<file path="src/rtl/power_accum.sv">
// Instantaneous power I^2+Q^2 integrated over a fixed window of 2^ACC_LEN_LOG2 valid samples.
// Three-stage pipeline: square, add, accumulate; window sum is held on dout between windows.
module power_accum #(
  parameter int IQ_WIDTH     = 16,
  parameter int ACC_LEN_LOG2 = 10,
  parameter int DOUT_WIDTH   = 64
) (
  input  logic                       clk,
  input  logic                       rst_n,
  input  logic signed [IQ_WIDTH-1:0] din_i,
  input  logic signed [IQ_WIDTH-1:0] din_q,
  input  logic                       din_valid,
  input  logic                       clr,
  output logic [DOUT_WIDTH-1:0]      dout,
  output logic                       dout_valid
);

  localparam int SQ_W  = 2 * IQ_WIDTH;
  localparam int ACC_W = SQ_W + ACC_LEN_LOG2;

  if (ACC_LEN_LOG2 < 1 || ACC_LEN_LOG2 > 20 || ACC_W > DOUT_WIDTH) begin : g_param_check
    $error("power_accum: ACC_LEN_LOG2 must be 1..20 and 2*IQ_WIDTH+ACC_LEN_LOG2 <= DOUT_WIDTH");
  end

  logic signed [SQ_W-1:0]     ext_i_s, ext_q_s;
  logic signed [SQ_W-1:0]     prod_i_s, prod_q_s;
  logic                       cnt_max_s;
  logic [ACC_W-1:0]           sum_s;

  logic [ACC_LEN_LOG2-1:0]    cnt_r;
  logic [SQ_W-1:0]            sq_i_r, sq_q_r;
  logic                       v1_r, last1_r;
  logic [SQ_W-1:0]            p_r;
  logic                       v2_r, last2_r;
  logic [ACC_W-1:0]           acc_r;
  logic [DOUT_WIDTH-1:0]      dout_r;
  logic                       dout_valid_r;

  // Squares are formed at full product width so the most negative input squares exactly.
  always_comb begin
    ext_i_s   = SQ_W'(din_i);
    ext_q_s   = SQ_W'(din_q);
    prod_i_s  = ext_i_s * ext_i_s;
    prod_q_s  = ext_q_s * ext_q_s;
    cnt_max_s = (cnt_r == {ACC_LEN_LOG2{1'b1}});
    sum_s     = acc_r + ACC_W'(p_r);
  end

  // Stage 1: square registers, sample counter and window-end tag.
  always_ff @(posedge clk or negedge rst_n) begin
    if (!rst_n) begin
      sq_i_r  <= {SQ_W{1'b0}};
      sq_q_r  <= {SQ_W{1'b0}};
      v1_r    <= 1'b0;
      last1_r <= 1'b0;
      cnt_r   <= {ACC_LEN_LOG2{1'b0}};
    end else if (clr) begin
      v1_r    <= 1'b0;
      last1_r <= 1'b0;
      cnt_r   <= {ACC_LEN_LOG2{1'b0}};
    end else begin
      v1_r    <= din_valid;
      last1_r <= din_valid & cnt_max_s;
      if (din_valid) begin
        sq_i_r <= $unsigned(prod_i_s);
        sq_q_r <= $unsigned(prod_q_s);
        cnt_r  <= cnt_r + ACC_LEN_LOG2'(1'b1);
      end
    end
  end

  // Stage 2: instantaneous power; the sum of two squares fits in SQ_W bits.
  always_ff @(posedge clk or negedge rst_n) begin
    if (!rst_n) begin
      p_r     <= {SQ_W{1'b0}};
      v2_r    <= 1'b0;
      last2_r <= 1'b0;
    end else if (clr) begin
      v2_r    <= 1'b0;
      last2_r <= 1'b0;
    end else begin
      p_r     <= sq_i_r + sq_q_r;
      v2_r    <= v1_r;
      last2_r <= last1_r;
    end
  end

  // Stage 3: window accumulation; a restart drops any window end still in flight.
  always_ff @(posedge clk or negedge rst_n) begin
    if (!rst_n) begin
      acc_r        <= {ACC_W{1'b0}};
      dout_r       <= {DOUT_WIDTH{1'b0}};
      dout_valid_r <= 1'b0;
    end else if (clr) begin
      acc_r        <= {ACC_W{1'b0}};
      dout_valid_r <= 1'b0;
    end else if (v2_r) begin
      if (last2_r) begin
        dout_r       <= DOUT_WIDTH'(sum_s);
        acc_r        <= {ACC_W{1'b0}};
        dout_valid_r <= 1'b1;
      end else begin
        acc_r        <= sum_s;
        dout_valid_r <= 1'b0;
      end
    end else begin
      dout_valid_r <= 1'b0;
    end
  end

  assign dout       = dout_r;
  assign dout_valid = dout_valid_r;

endmodule
</file>
<file path="config.mk">
export PLATFORM = ihp-sg13g2
export DESIGN_NAME = power_accum
export DESIGN_NICKNAME = d
export VERILOG_FILES = /design/src/rtl/power_accum.sv
export SDC_FILE = /design/constraint.sdc
export NUM_CORES = 2
export LEC_CHECK = 0
export BUFFER_PORTS_ARGS = -buffer_cell sg13g2_buf_2
export CAP_MARGIN = 25
export CORE_ASPECT_RATIO = 0.8
export CORE_UTILIZATION = 53
export DETAILED_ROUTE_END_ITERATION = 10
export GPL_TIMING_DRIVEN = 0
export HOLD_SLACK_MARGIN = 0.08
export MAX_ROUTING_LAYER = Metal4
export PLACE_DENSITY = 0.78
export REMOVE_ABC_BUFFERS = 1
export SYNTH_ARGS = -nofsm -noshare
export SYNTH_HDL_FRONTEND = slang
export SYNTH_SLANG_ARGS = --single-unit
</file>
<file path="constraint.sdc">
create_clock -name clk -period 3.95 [get_ports clk]
set_input_delay 0.5925 -clock clk [delete_from_list [all_inputs] [get_ports clk]]
set_output_delay 0.5925 -clock clk [all_outputs]
set_load 0.02 [all_outputs]
</file>
==> metrics.cfg <==
[setup_path]
regToRegStartpoint=sq_q_r[2]
arrival_ps=5850
cp_max_fo=8
crit_start=din_q[2]
critPathMaxStageDelay_ps=510
r2r_cells=28
start_kind=input pin
critical-path-top-delay-family=XOR/XNOR gates
worstSetupEndpointType=flip-flop
r2r_slack_ps=140
required_ps=4100
critPathMostFrequentCell=buf_1
critPathBufInv=20
regToRegEndpoint=p_r[30]
slowest_stage=nor4_2
crit_type=input pin to flip-flop

[sta]
finalSetupViolations=31
hold_viol=0
maxSlewHeadroom_pct=75.5
fin_setup_tns_ps=-25930
fin_crit_ps=5710
worst_slack_ps=-1760
drv_slew=0
grt_setup_unrepaired=true
finalCritPeriodShare_pct=144
finalClockSkew_ps=6.92
drv_fanout=1
worst-slew-pin-transition_ps=614
timing.fmax_mhz=175

[routing]
dr.pass1.iters=8
drt-initial-drc-count=5508
wirelength_metal2_um=79400
wl_metal4_um=33700
metal3WireLength_um=79200
totalWireLength_um=192000
drt-vias-per-instance=7.13
postRouteAntennaNets=0
avgRoutedWirePerCell_um=30.1
drc=0
vias=45600

[placed_design]
dp_slack_ps=-2360
hpwl_um=116000
placed_cell_area_um2=61200
gp_congestion=0.587
portBuffers=78

[pwr]
p_sw_mw=12.5
power_density_nw_per_um2=338
pwr-share-comb_pct=75.9
p_int_mw=13.2
max-vdd-ir-drop_mv=24.1
power.total_mw=25.6
p_seq_share_pct=14.3
p_sw_share_pct=48.6
power.clock.fraction_pct=9.9
power.leakage_nw=3320

[outcome]
violations=fanout limit, setup timing
status=finished with violations

[grt]
globalRoute.totalOverflow=0
grt_pass1_wl_um=265000
grt_start_max_net_pins=17
grt_use_total_pct=20.1
grt_pass1_vias=39800
grt_antenna_before_repair=0

[yosys]
synth_cells=5605
ys_seq_area_share_pct=14.6
ys_warn_count=1
netlist_area_um2=63900
synth_area_per_cell_um2=11.4
synth.largest_area_cell=xnor2_1
yosys.area.top_type_share_pct=16.1
ys_ff_latch=191
yosys-top-cells-area=xnor2_1, dfrbpq_1, o21ai_1
yosysUniqueCellTypes=38

[min_path]
hold_class=flip-flop to flip-flop
hold_depth=1
min_from=v1_r
min_to=v2_r

[final_layout]
final_core_util_pct=63.8
drive_gt1_share_pct=12.3
diodes=0
nNetsFinal=6432
fillers=5746
multi_input_area_um2=48000
final-seq-area_um2=9360
synthToLayoutAreaGrowth_pct=18.6
postLayoutCellArea_um2=75800

[job]
cap_violations=0

[clock_tree]
clock_tree.buffer_depth=3
clock_sinks=191
cts_tree=built
clock_latency_ps=290
cts_root_buf=buf_16
ctsHoldBuffers=0
clk_pin_slew_ps=20
numCtsBuffers=49
htreeDepth=5

[die]
die_h_um=346
fp-row-count=81
die_area_um2=146000
io_pins=101
start_util_pct=53.8
nWellTaps=0
die_x_um=423
core_um2=119000

==> placed cells by master (no fill, tap or decap), drive strengths merged, types with 4 or more instances in the layout <==
master / count
buf: 1488
nand2: 743
xnor2: 707
o21ai: 649
nor2: 487
a21oi: 356
xor2: 305
dfrbpq: 191
inv: 164
a21o: 141
and2: 140
a22oi: 136
nand3: 128
nor3: 124
nand2b: 101
or2: 96
nor2b: 82
mux2: 72
a221oi: 71
nand4: 70
nor4: 29
nand3b: 25
tielo: 22
and3: 21
and4: 21
or3: 21
or4: 4
==> Yosys cell counts <==
cell	count
buf_4	46
a21o_1	141
nor3_1	123
and2_1	140
a21oi_2	4
xor2_1	305
mux2_1	72
nor2b_1	82
a221oi_1	71
xnor2_1	707
tielo	1
buf_1	495
nor4_2	7
buf_2	127
a21oi_1	352
nor2_2	9
nor2_1	478
buf_8	50
and3_1	21
buf_16	2
nand2b_1	101
dfrbpq_1	191
o21ai_1	649
nand3b_1	25
inv_1	159
nand2_1	732
or3_1	21
or4_1	4
nand4_1	70
or2_1	96
and4_1	21
inv_2	4
a22oi_1	136
nand2_2	11
nor3_2	1
mux4_1	1
nor4_1	22
nand3_1	128
==> metrics by stage <==
step	std cells	hold WS, ps
after detailed placement	5414	251
after floorplan	4906	243
final	6395	256
after global placement	4984	249
after global routing	6395	260
after CTS	6204	257
==> worst max-delay path by stage <==
stage | endpoint | slack (ps) | cells past startpoint
detailed placement | sq_i_r[29] | -2360 | 31
global route | sq_q_r[29] | -1910 | 35
global placement | sq_i_r[30] | -2340 | 23
CTS | sq_q_r[29] | -400 | 36
finish | sq_q_r[20] | -1760 | 39
floorplan | sq_i_r[29] | -560 | 26
==> layout make-up <==
type	count	area share (%)
multi-input combinational	4530	63.3
tie	22	0.211
inverter	163	1.27
clock buffer	49	2.93
timing repair buffer	1439	19.9
sequential	191	12.3
clock inverter	1	0.00718
==> power by group through the flow <==
stage	Sequential [mW]	Combinational, mW	Clock [mW]
3_3_place_gp	3.64	13.0	0
2_1_floorplan	3.53	10.2	0
5_1_grt	3.69	20.5	2.60
4_1_cts	3.63	16.5	2.51
3_5_place_dp	3.64	13.5	0
6_report	3.66	19.5	2.53
==> sequential cells by signal, summed over array words and instances, names as in the netlist <==
signal and flops:
acc_r 42, dout 42, p_r 32, sq_i_r 30
sq_q_r 30, cnt_r 10, dout_valid 1, last1_r 1
last2_r 1, v1_r 1, v2_r 1
==> cells by family (layout without fill, tap and decap cells) <==
logic type	count (synthesis)	after routing	synth area share, %
XOR/XNOR	1012	1012	23.0
AO/OA/AOI/OAI	1353	1353	21.0
AND/OR/NAND/NOR	2092	2092	27.3
other	1	22	0.0114
buffers and inverters	883	1652	11.9
multiplexers	73	73	2.10
flip-flops	191	191	14.6
==> routing by layer <==
metal / track usage (%) / share of wire (%)
Metal2: 35.1 / 41
Metal3: 22.4 / 41
Metal4: 2.11 / 18
Metal5: - / 0
==> timing repair <==
| item | 4_1_cts | 5_1_grt |
|---|---|---|
| endpoints found under the setup margin | 39 | 47 |
| pin swaps | 405 | 334 |
| resized for setup | 721 | 195 |
| setup buffers | 771 | 275 |
Note: power is estimated with default switching activity, not from simulation.
